<file path="src/rtl/moore_pkg.sv">
// Shared constants and helpers for the Moore ring selector family.
package moore_pkg;

  localparam logic DIR_UP = 1'b0;
  localparam logic DIR_DN = 1'b1;

  localparam int MODE_SAT  = 0;
  localparam int MODE_WRAP = 1;

  // Index width that never collapses to zero bits for tiny rings.
  function automatic int clog2_min1(input int n);
    return (n <= 2) ? 1 : $clog2(n);
  endfunction

endpackage

</file>
<file path="src/rtl/moore_ring_next.sv">
// Next-state and flag-event logic for the ring selector; purely combinational.
module moore_ring_next
  import moore_pkg::*;
#(
  parameter int NUM_CH = 4,
  parameter int WRAP   = MODE_WRAP,
  localparam int SEL_W = clog2_min1(NUM_CH)
) (
  input  logic [SEL_W-1:0] sel,
  input  logic             adv,
  input  logic             dir,
  input  logic             ld,
  input  logic [SEL_W-1:0] ld_sel,
  output logic [SEL_W-1:0] next_sel,
  output logic             set_wrap,
  output logic             set_at_end,
  output logic             clr_at_end,
  output logic             set_ld_err
);

  localparam logic [SEL_W-1:0] LAST = SEL_W'(NUM_CH - 1);

  logic ld_ok;
  logic sel_bad;

  // Compare in int width so power-of-two rings do not produce constant compares.
  assign ld_ok   = (int'(ld_sel) < NUM_CH);
  assign sel_bad = (int'(sel) >= NUM_CH);

  always_comb begin
    // NOTE: every output gets a default first so no path infers a latch.
    next_sel   = sel;
    set_wrap   = 1'b0;
    set_at_end = 1'b0;
    clr_at_end = 1'b0;
    set_ld_err = 1'b0;

    if (ld && ld_ok) begin
      next_sel   = ld_sel;
      clr_at_end = 1'b1;
    end else if (sel_bad) begin
      next_sel   = '0;
      clr_at_end = 1'b1;
      set_ld_err = ld;
    end else if (ld) begin
      set_ld_err = 1'b1;
    end else if (adv) begin
      if (dir == DIR_UP) begin
        if (sel != LAST) begin
          next_sel   = sel + 1'b1;
          clr_at_end = 1'b1;
        end else if (WRAP == MODE_WRAP) begin
          next_sel   = '0;
          set_wrap   = 1'b1;
          clr_at_end = 1'b1;
        end else begin
          set_at_end = 1'b1;
        end
      end else begin
        if (sel != '0) begin
          next_sel   = sel - 1'b1;
          clr_at_end = 1'b1;
        end else if (WRAP == MODE_WRAP) begin
          next_sel   = LAST;
          set_wrap   = 1'b1;
          clr_at_end = 1'b1;
        end else begin
          set_at_end = 1'b1;
        end
      end
    end
  end

endmodule

</file>
<file path="src/rtl/moore_ring_sel.sv">
// NUM_CH-state Moore ring selector: registered index steps/loads and picks a data channel onto y.
module moore_ring_sel
  import moore_pkg::*;
#(
  parameter int WIDTH  = 3,
  parameter int NUM_CH = 4,
  parameter int WRAP   = MODE_WRAP,
  localparam int SEL_W = clog2_min1(NUM_CH)
) (
  input  logic                    clk,
  input  logic                    rst,
  input  logic                    adv,
  input  logic                    dir,
  input  logic                    ld,
  input  logic [SEL_W-1:0]        ld_sel,
  input  logic [NUM_CH*WIDTH-1:0] d_in,
  output logic [WIDTH-1:0]        y,
  output logic [SEL_W-1:0]        sel,
  output logic                    wrap,
  output logic                    at_end,
  output logic                    ld_err
);

  logic [SEL_W-1:0] next_sel;
  logic             set_wrap;
  logic             set_at_end;
  logic             clr_at_end;
  logic             set_ld_err;

  moore_ring_next #(
    .NUM_CH (NUM_CH),
    .WRAP   (WRAP)
  ) u_next (
    .sel        (sel),
    .adv        (adv),
    .dir        (dir),
    .ld         (ld),
    .ld_sel     (ld_sel),
    .next_sel   (next_sel),
    .set_wrap   (set_wrap),
    .set_at_end (set_at_end),
    .clr_at_end (clr_at_end),
    .set_ld_err (set_ld_err)
  );

  // NOTE: sequential state uses non-blocking assignments so all registers update together.
  always_ff @(posedge clk or posedge rst) begin
    if (rst) begin
      sel    <= '0;
      wrap   <= 1'b0;
      at_end <= 1'b0;
      ld_err <= 1'b0;
    end else begin
      sel    <= next_sel;
      wrap   <= set_wrap;
      ld_err <= set_ld_err;
      if (set_at_end)      at_end <= 1'b1;
      else if (clr_at_end) at_end <= 1'b0;
    end
  end

  // Output mux depends only on the registered index and channel data.
  always_comb begin
    y = '0;
    for (int k = 0; k < NUM_CH; k++) begin
      if (int'(sel) == k) y = d_in[k*WIDTH +: WIDTH];
    end
  end

endmodule

</file>
<file path="config.mk">
export PLATFORM = asap7
export DESIGN_NAME = moore_ring_sel
export DESIGN_NICKNAME = d
export VERILOG_FILES = /design/src/rtl/moore_pkg.sv /design/src/rtl/moore_ring_next.sv /design/src/rtl/moore_ring_sel.sv
export SDC_FILE = /design/constraint.sdc
export NUM_CORES = 1
export LEC_CHECK = 0
export BUFFER_PORTS_ARGS = -buffer_cell BUFx3_ASAP7_75t_R
export CAP_MARGIN = 25
export CORE_MARGIN = 1
export CORE_UTILIZATION = 35
export CORNER = TC
export DETAILED_ROUTE_END_ITERATION = 8
export GPL_TIMING_DRIVEN = 0
export PLACE_DENSITY = 0.71
export SYNTH_ARGS = -nofsm -noshare
export SYNTH_HDL_FRONTEND = slang
export SYNTH_HIERARCHICAL = 1
export SYNTH_MINIMUM_KEEP_SIZE = 0
export SYNTH_SLANG_ARGS = --single-unit
</file>
<file path="constraint.sdc">
# times in ps, capacitances in fF
create_clock -name clk -period 285 [get_ports clk]
set_input_delay 42.75 -clock clk [delete_from_list [all_inputs] [get_ports clk]]
set_output_delay 42.75 -clock clk [all_outputs]
set_load 1 [all_outputs]
</file>
==> impl_metrics.json, run 1 <==
{
  "crit_slowest_cell": "DFFASRHQNx1",
  "hold_path.class": "input port to asynchronous set/reset pin",
  "drcViolationCount": 0,
  "routedWlPerCell_um": 0.926,
  "final_common_cell": "BUFx3",
  "reg2reg_slack_ps": 49,
  "ys.flop_type": "DFFASRHQNx1",
  "io_pins": 27,
  "yosys_register_bits": 5,
  "numCtsBuffers": 3,
  "die_y_um": 6.26,
  "grt_setup_unrepaired": "no",
  "vias": 526,
  "num_antenna_cells": 0,
  "post-place-ws_ps": 50.7,
  "maxSlewHeadroom_pct": 82.7,
  "cts-resized-gates": 0,
  "hpwl_um": 103,
  "die_w_um": 6.26,
  "syn_area_um2": 6.36,
  "grt_pass1_vias": 527,
  "period_minus_slack_ps": 260,
  "layout-drive-gt1-share_pct": 52.2,
  "placed_area_um2": 9.72,
  "design.core.area_um2": 17.1,
  "powerDensity_nw_per_um2": 8330,
  "hold_viol": 0,
  "fmax_ghz": 3.85,
  "overflow": 0,
  "timing.final.max_slew_violations": 0,
  "worstSkewPairLatency_ps": 34,
  "h-tree-depth": 1,
  "cap_violations": 0,
  "path_cells": "BUFx6f, NAND2x1, OA211x2, NOR2x2, BUFx3",
  "cp-start-kind": "register",
  "postCtsHoldBufs": 0,
  "worstPathArrival_ps": 217,
  "yosysUniqueCellTypes": 19,
  "worstMarginPinSlew_ps": 55.4,
  "die_area_um2": 39.2,
  "fin_nets": 112,
  "fin_setup_tns_ps": 0,
  "finalClockSkew_ps": 0.0481,
  "async_flop_share_pct": 100,
  "viasPerCell": 4.31,
  "clock_path_buffers": 2,
  "ant_nets": 0,
  "max_stage_delay_ps": 75,
  "grt_max_degree": 11,
  "reg2regPathDepth": 5,
  "area_growth_pct": 57.6,
  "rows": 15,
  "numClockSinks": 5,
  "ir_drop_uv": 1990,
  "setup_violations": 0,
  "grt_util_all_layers_pct": 3.83,
  "critPathMaxFanout": 10,
  "cts_setup_buffers": 0,
  "crit_required_ps": 242,
  "first_pass_iters": 2,
  "clk_pin_slew_ps": 12,
  "grt_pass1_wl_um": 189,
  "syn_inst": 57,
  "crit_path_end_kind": "primary output",
  "r2r-start": "sel[0]$_DFF_PP0_",
  "drt_iter0_markers": 11,
  "syn_avg_cell_area_um2": 0.112,
  "r2r_end": "sel[1]$_DFF_PP0_",
  "root_buffer": "BUFx2",
  "globalplace.congestion": 0.458,
  "wl_um": 113,
  "initial_utilization_pct": 37.3,
  "status": "complete, no violations",
  "fin_area_um2": 10.0,
  "period_share_pct": 91.1,
  "cts_tree": "built",
  "crit_type": "register to primary output",
  "leakage_uw": 0.00746,
  "portBuffers": 26,
  "final_cell_mix": "BUFx3 (26), INVx1 (18), OA211x2 (7), NAND2x1 (6), BUFx2 (6)",
  "ys_seq_area_share_pct": 29.8,
  "ys_warn_count": 33,
  "fin_ws_ps": 25.5
}
worst max-delay path: cells and delay by family (launching register included):
kind,cells,cell delay (ps)
buf+inv,2,48
simple gates,2,19
flops,1,75
compound gates,1,39
through the flow:
step	instances	util, %	power, µW	hold WS (ps)
after floorplan	62	-	46.8	32.3
after global placement	118	57.0	61.8	49.1
after detailed placement	118	57.0	62.1	49.3
after CTS	122	58.7	84.1	11.7
after global routing	122	58.7	86.4	13.4
final	122	58.7	83.4	11.6
sequential cells by signal, summed over array words and instances, names as in the netlist:
| register | cells |
|---|---|
| at_end | 1 |
| ld_err | 1 |
| sel | 2 |
| wrap | 1 |
cells by family after synthesis:
| family | Yosys count | share of synthesized area [%] |
|---|---|---|
| AO/OA/AOI/OAI | 10 | 17.9 |
| buffers and inverters | 22 | 19.3 |
| other | 2 | 1.38 |
| XOR/XNOR | 2 | 5.28 |
| flip-flops | 5 | 29.8 |
| AND/OR/NAND/NOR | 16 | 26.4 |
final cells by class:
class	count	area, µm²
fillers	113	7.04
multi-input cells	28	3.15
repair buffers	26	2.27
flip-flops and latches	5	1.90
well taps	30	0.875
inverters	18	0.787
plain buffers	4	0.437
tie cells	7	0.306
clock buffers	4	0.292
Yosys cell counts (2+ instances only):
cell	n	share of area, %
AND3x1	2	2.8
AO21x1	2	2.8
NOR2x2	3	6.9
BUFx6f	2	4.6
OA211x2	7	13
DFFASRHQNx1	5	30
BUFx2	2	2.3
NAND2x1	6	8.3
INVx1	18	12
how the worst max path moves through the flow:
stage	depth (start not counted)	endpoint	slack, ps	startpoint
after CTS	5	y[2]	25	sel[0]$_DFF_PP0_
after floorplan	5	sel[1]$_DFF_PP0_	57	sel[0]$_DFF_PP0_
after global placement	5	sel[1]$_DFF_PP0_	51	sel[0]$_DFF_PP0_
final	5	y[2]	25	sel[0]$_DFF_PP0_
after global routing	5	y[0]	19	sel[0]$_DFF_PP0_
after detailed placement	5	sel[1]$_DFF_PP0_	51	sel[0]$_DFF_PP0_
metal layers:
layer / up-vias / routed length (µm) / track usage (%)
M1: 231 / - / -
M2: 251 / 35 / 6.88
M3: 35 / 45 / 6.94
M4: 9 / 21 / 2.32
M5: 0 / 11 / 2.97
M6: 0 / 0 / 0
M7: - / 0 / 0
power breakdown:
group	leakage, µW	internal [µW]	switching [µW]
logic	0.00632	23.9	17.4
registers	0.000864	18.4	1.82
clock network	0.000273	14.0	7.76
total	0.00746	56.4	27.0
Note: power is estimated with default switching activity, not from simulation.
==> inputs of run 2 (changes only) <==
Clock period 285 ps to 250 ps, I/O delays scaled along.
==> impl_metrics.json, run 2 (synthesis gave the netlist of run 1 again) <==
{
  "fin_setup_tns_ps": 0,
  "worstPathArrival_ps": 203,
  "ir_drop_uv": 2230,
  "rows": 15,
  "path_cells": "INVx1, OA211x2, NOR2x2, BUFx3",
  "finalClockSkew_ps": 0.0479,
  "grtUsagem4_pct": 2.32,
  "drcViolationCount": 0,
  "wl_um": 116,
  "cap_violations": 0,
  "final_cell_mix": "BUFx3 (27), INVx1 (18), OA211x2 (7), NAND2x1 (6), BUFx2 (6)",
  "largest_register_ffs": 2,
  "design.core.area_um2": 17.1,
  "crit_path_end_kind": "primary output",
  "crit_family": "flip-flops",
  "maxSlewHeadroom_pct": 85.4,
  "num_antenna_cells": 0,
  "h-tree-depth": 1,
  "root_buffer": "BUFx2",
  "clk_pin_slew_ps": 12,
  "max_stage_delay_ps": 65,
  "routedWlPerCell_um": 0.943,
  "switching_share_pct": 32.4,
  "combPwrFrac_pct": 50.6,
  "fin_area_um2": 10.1,
  "die_area_um2": 39.2,
  "period_share_pct": 96.2,
  "p_int_uw": 64.9,
  "vias": 531,
  "setup_violations": 0,
  "busiest_layer": "M3",
  "numCtsBuffers": 3,
  "worstSkewPairLatency_ps": 34,
  "numClockSinks": 5,
  "reg2regPathDepth": 5,
  "r2r-start": "sel[0]$_DFF_PP0_",
  "layout-drive-gt1-share_pct": 52.7,
  "cp-start-kind": "register",
  "reg2reg_slack_ps": 31,
  "ant_nets": 0,
  "cts_setup_buffers": 1,
  "status": "complete, no violations",
  "grtUsagem2_pct": 6.99,
  "fmax_ghz": 4.16,
  "grt_pass1_vias": 537,
  "grt_setup_unrepaired": "no",
  "pwr-share-clk_pct": 25.9,
  "clock_path_buffers": 2,
  "p_sw_uw": 31.1,
  "r2r_end": "sel[1]$_DFF_PP0_",
  "cts-resized-gates": 0,
  "fill_cells": 111,
  "cts_tree": "built",
  "hold_viol": 0,
  "globalplace.congestion": 0.458,
  "first_pass_iters": 2,
  "io_pins": 27,
  "fin_nets": 113,
  "worstMarginPinSlew_ps": 46.8,
  "initial_utilization_pct": 37.3,
  "hold_path.class": "input port to asynchronous set/reset pin",
  "grt_pass1_wl_um": 193,
  "critPathMaxFanout": 6,
  "timing.final.max_slew_violations": 0,
  "critPathBufInv": 2,
  "pwr-share-seq_pct": 23.4,
  "crit_slowest_cell": "DFFASRHQNx1",
  "viasPerCell": 4.32,
  "postCtsHoldBufs": 0,
  "grt_max_degree": 11,
  "period_minus_slack_ps": 241,
  "p_total_uw": 96.1,
  "drt_iter0_markers": 10,
  "crit_required_ps": 213,
  "hpwl_um": 103,
  "die_y_um": 6.26,
  "overflow": 0,
  "grtUsagem3_pct": 7.20,
  "final_common_cell": "BUFx3",
  "leakage_uw": 0.00756,
  "portBuffers": 26,
  "top_register": "sel",
  "powerDensity_nw_per_um2": 9510,
  "area_growth_pct": 58.9,
  "grt_util_all_layers_pct": 3.91,
  "die_w_um": 6.26,
  "crit_type": "register to primary output",
  "multiInputGateArea_um2": 3.15,
  "register_area_um2": 1.90,
  "placed_area_um2": 9.72
}
[run 2: changes by cell type in the layout (fill, tap and decap cells not counted), sizes merged]
cell	previous run	this run
BUF	34	35
[run 2: cell type report]
cell class	count	share of cell area (%)
multi-input combinational	28	31.2
sequential	5	18.8
buffer	4	4.33
clock buffer	4	2.89
timing repair buffer	27	23.4
tie	7	3.03
tap	30	8.66
inverter	18	7.79
[run 2: worst register-to-register path, stage delays in order, from the launching register on]
cell and delay, ps:
DFFASRHQNx1 64, BUFx6f 29, INVx1 27, XOR2x1 34, AND4x1 33, OR3x2 17
[run 2: worst max-delay path by stage]
stage,cells past startpoint,slack (ps),from,end
finish,4,9,sel[1]$_DFF_PP0_,y[2]
global route,4,3,sel[1]$_DFF_PP0_,y[0]
CTS,4,8,sel[1]$_DFF_PP0_,y[2]
detailed placement,5,16,sel[0]$_DFF_PP0_,sel[1]$_DFF_PP0_
global placement,5,16,sel[0]$_DFF_PP0_,sel[1]$_DFF_PP0_
floorplan,5,22,sel[0]$_DFF_PP0_,sel[1]$_DFF_PP0_
[run 2: power groups by stage]
stage	Combinational [µW]	Clock, µW	Sequential [µW]
floorplan	30.2	0	23.1
global placement	47.1	0	23.4
detailed placement	47.4	0	23.5
CTS	49.0	25.2	22.5
global route	51.0	25.9	22.6
finish	48.6	24.9	22.5
[run 2: through the flow]
step                      utilization, %  setup WS, ps  hold WS, ps  cells
after global routing                59.2          2.96         8.20    123
after floorplan                        -          22.5         27.0     62
after global placement              57.0          16.1         43.8    118
after detailed placement            57.0          15.7         44.1    118
final                               59.2          9.49         6.34    123
after CTS                           59.2          8.41         6.45    123
[run 2: routing by layer]
metal	up-vias	wire, µm
M7	-	0
M6	0	0
M5	0	11
M4	9	21
M3	31	47
M2	258	36
M1	233	-
==> inputs of run 3 (changes only) <==
==> constraint.sdc (replaced) <==
# times in ps, capacitances in fF
create_clock -name clk -period 250 [get_ports clk]
set_input_delay 25 -clock clk [delete_from_list [all_inputs] [get_ports clk]]
set_output_delay 25 -clock clk [all_outputs]
set_load 1 [all_outputs]
==> impl_metrics.json, run 3 (synthesis gave the netlist of run 1 again) <==
{
  "globalplace.congestion": 0.458,
  "grt_pass1_vias": 532,
  "cts_setup_buffers": 0,
  "die_area_um2": 39.2,
  "viasPerCell": 4.30,
  "crit_required_ps": 225,
  "numCtsBuffers": 3,
  "reg2reg_slack_ps": 14,
  "crit_type": "register to primary output",
  "hpwl_um": 103,
  "first_pass_iters": 2,
  "fmax_ghz": 4.14,
  "leakage_uw": 0.00753,
  "p_total_uw": 95.3,
  "critPathMaxFanout": 10,
  "drt-m2-wl_um": 36,
  "largest_register_ffs": 2,
  "portBuffers": 26,
  "crit_path_end_kind": "primary output",
  "grt_util_all_layers_pct": 3.95,
  "grt_pass1_wl_um": 194,
  "fin_nets": 113,
  "final_common_cell": "BUFx3",
  "cts-resized-gates": 0,
  "r2r-start": "sel[0]$_DFF_PP0_",
  "period_minus_slack_ps": 242,
  "r2r_end": "sel[1]$_DFF_PP0_",
  "fin_ws_ps": 8.44,
  "setup_violations": 0,
  "vias": 529,
  "hold_viol": 0,
  "die_y_um": 6.26,
  "timing.final.max_slew_violations": 0,
  "design.core.area_um2": 17.1,
  "grt_max_degree": 11,
  "powerDensity_nw_per_um2": 9450,
  "clk_pin_slew_ps": 12,
  "wl_m3_um": 49,
  "grt_setup_unrepaired": "no",
  "top_register": "sel",
  "routedWlPerCell_um": 0.935,
  "initial_utilization_pct": 37.3,
  "ant_nets": 0,
  "final_cell_mix": "BUFx3 (26), INVx1 (18), OA211x2 (7), BUFx2 (7), NAND2x1 (6)",
  "io_pins": 27,
  "die_w_um": 6.26,
  "worstSkewPairLatency_ps": 34,
  "status": "complete, no violations",
  "overflow": 0,
  "maxSlewHeadroom_pct": 82.8,
  "num_antenna_cells": 0,
  "numClockSinks": 5,
  "h-tree-depth": 1,
  "drcViolationCount": 0,
  "period_share_pct": 96.6,
  "cap_violations": 0,
  "wl_um": 115,
  "post-place-ws_ps": 15.7,
  "clock_path_buffers": 2,
  "worstPathArrival_ps": 217,
  "hold_path.class": "input port to asynchronous set/reset pin",
  "cp-start-kind": "register",
  "dr_wl_m4_um": 20,
  "layout-drive-gt1-share_pct": 52.7,
  "root_buffer": "BUFx2",
  "fin_setup_tns_ps": 0,
  "postCtsHoldBufs": 1,
  "drt_iter0_markers": 10,
  "ir_drop_uv": 2270,
  "rows": 15,
  "area_growth_pct": 58.7,
  "cts_tree": "built",
  "reg2regPathDepth": 5,
  "worstMarginPinSlew_ps": 55.1,
  "finalClockSkew_ps": 0.0481
}
-- run 3: cell count changes in the layout (fill, tap and decap cells not counted) --
cell / delta
BUFx3: -1
BUFx2: +1
-- run 3: critical path: stages, from the launching register on --
cell and delay, ps:
DFFASRHQNx1 75, BUFx6f 31, NAND2x1 9, OA211x2 39
NOR2x2 10, BUFx3 17
-- run 3: worst max-delay path by stage --
stage,from,to,depth (start not counted)
6_report,sel[0]$_DFF_PP0_,y[2],5
2_1_floorplan,sel[0]$_DFF_PP0_,sel[1]$_DFF_PP0_,5
5_1_grt,sel[0]$_DFF_PP0_,y[0],5
3_3_place_gp,sel[0]$_DFF_PP0_,sel[1]$_DFF_PP0_,5
3_5_place_dp,sel[0]$_DFF_PP0_,sel[1]$_DFF_PP0_,5
4_1_cts,sel[0]$_DFF_PP0_,y[2],5
-- run 3: report_power, final --
| group | internal, µW | switching, µW | leakage [µW] |
|---|---|---|---|
| registers | 21.0 | 2.05 | 0.000864 |
| clock network | 16.0 | 8.85 | 0.000273 |
| logic | 27.4 | 20.0 | 0.00639 |
| total | 64.4 | 30.9 | 0.00753 |
-- run 3: final cells by class --
cell class,instances,area (µm²)
Inverter,18,0.787
Buffer,4,0.437
Tie cell,7,0.306
Multi-Input combinational cell,28,3.15
Fill cell,111,6.97
Clock buffer,4,0.292
Tap cell,30,0.875
Sequential cell,5,1.90
Timing Repair Buffer,27,2.35
-- run 3: stage by stage --
| step | hold slack, ps | utilization [%] | instance area (µm²) | cells |
|---|---|---|---|---|
| 2_1_floorplan | 14.5 | - | 6.58 | 62 |
| 3_3_place_gp | 31.3 | 57.0 | 9.72 | 118 |
| 3_5_place_dp | 31.6 | 57.0 | 9.72 | 118 |
| 4_1_cts | 11.4 | 59.1 | 10.1 | 123 |
| 5_1_grt | 14.0 | 59.1 | 10.1 | 123 |
| 6_report | 11.3 | 59.1 | 10.1 | 123 |
-- run 3: metal layers --
metal	up-vias	GRT usage [%]	part of all wire (%)
M7	-	0	0
M6	0	0	0
M5	0	2.73	7.8
M4	9	2.20	17
M3	33	7.46	43
M2	254	7.19	31
M1	233	-	-
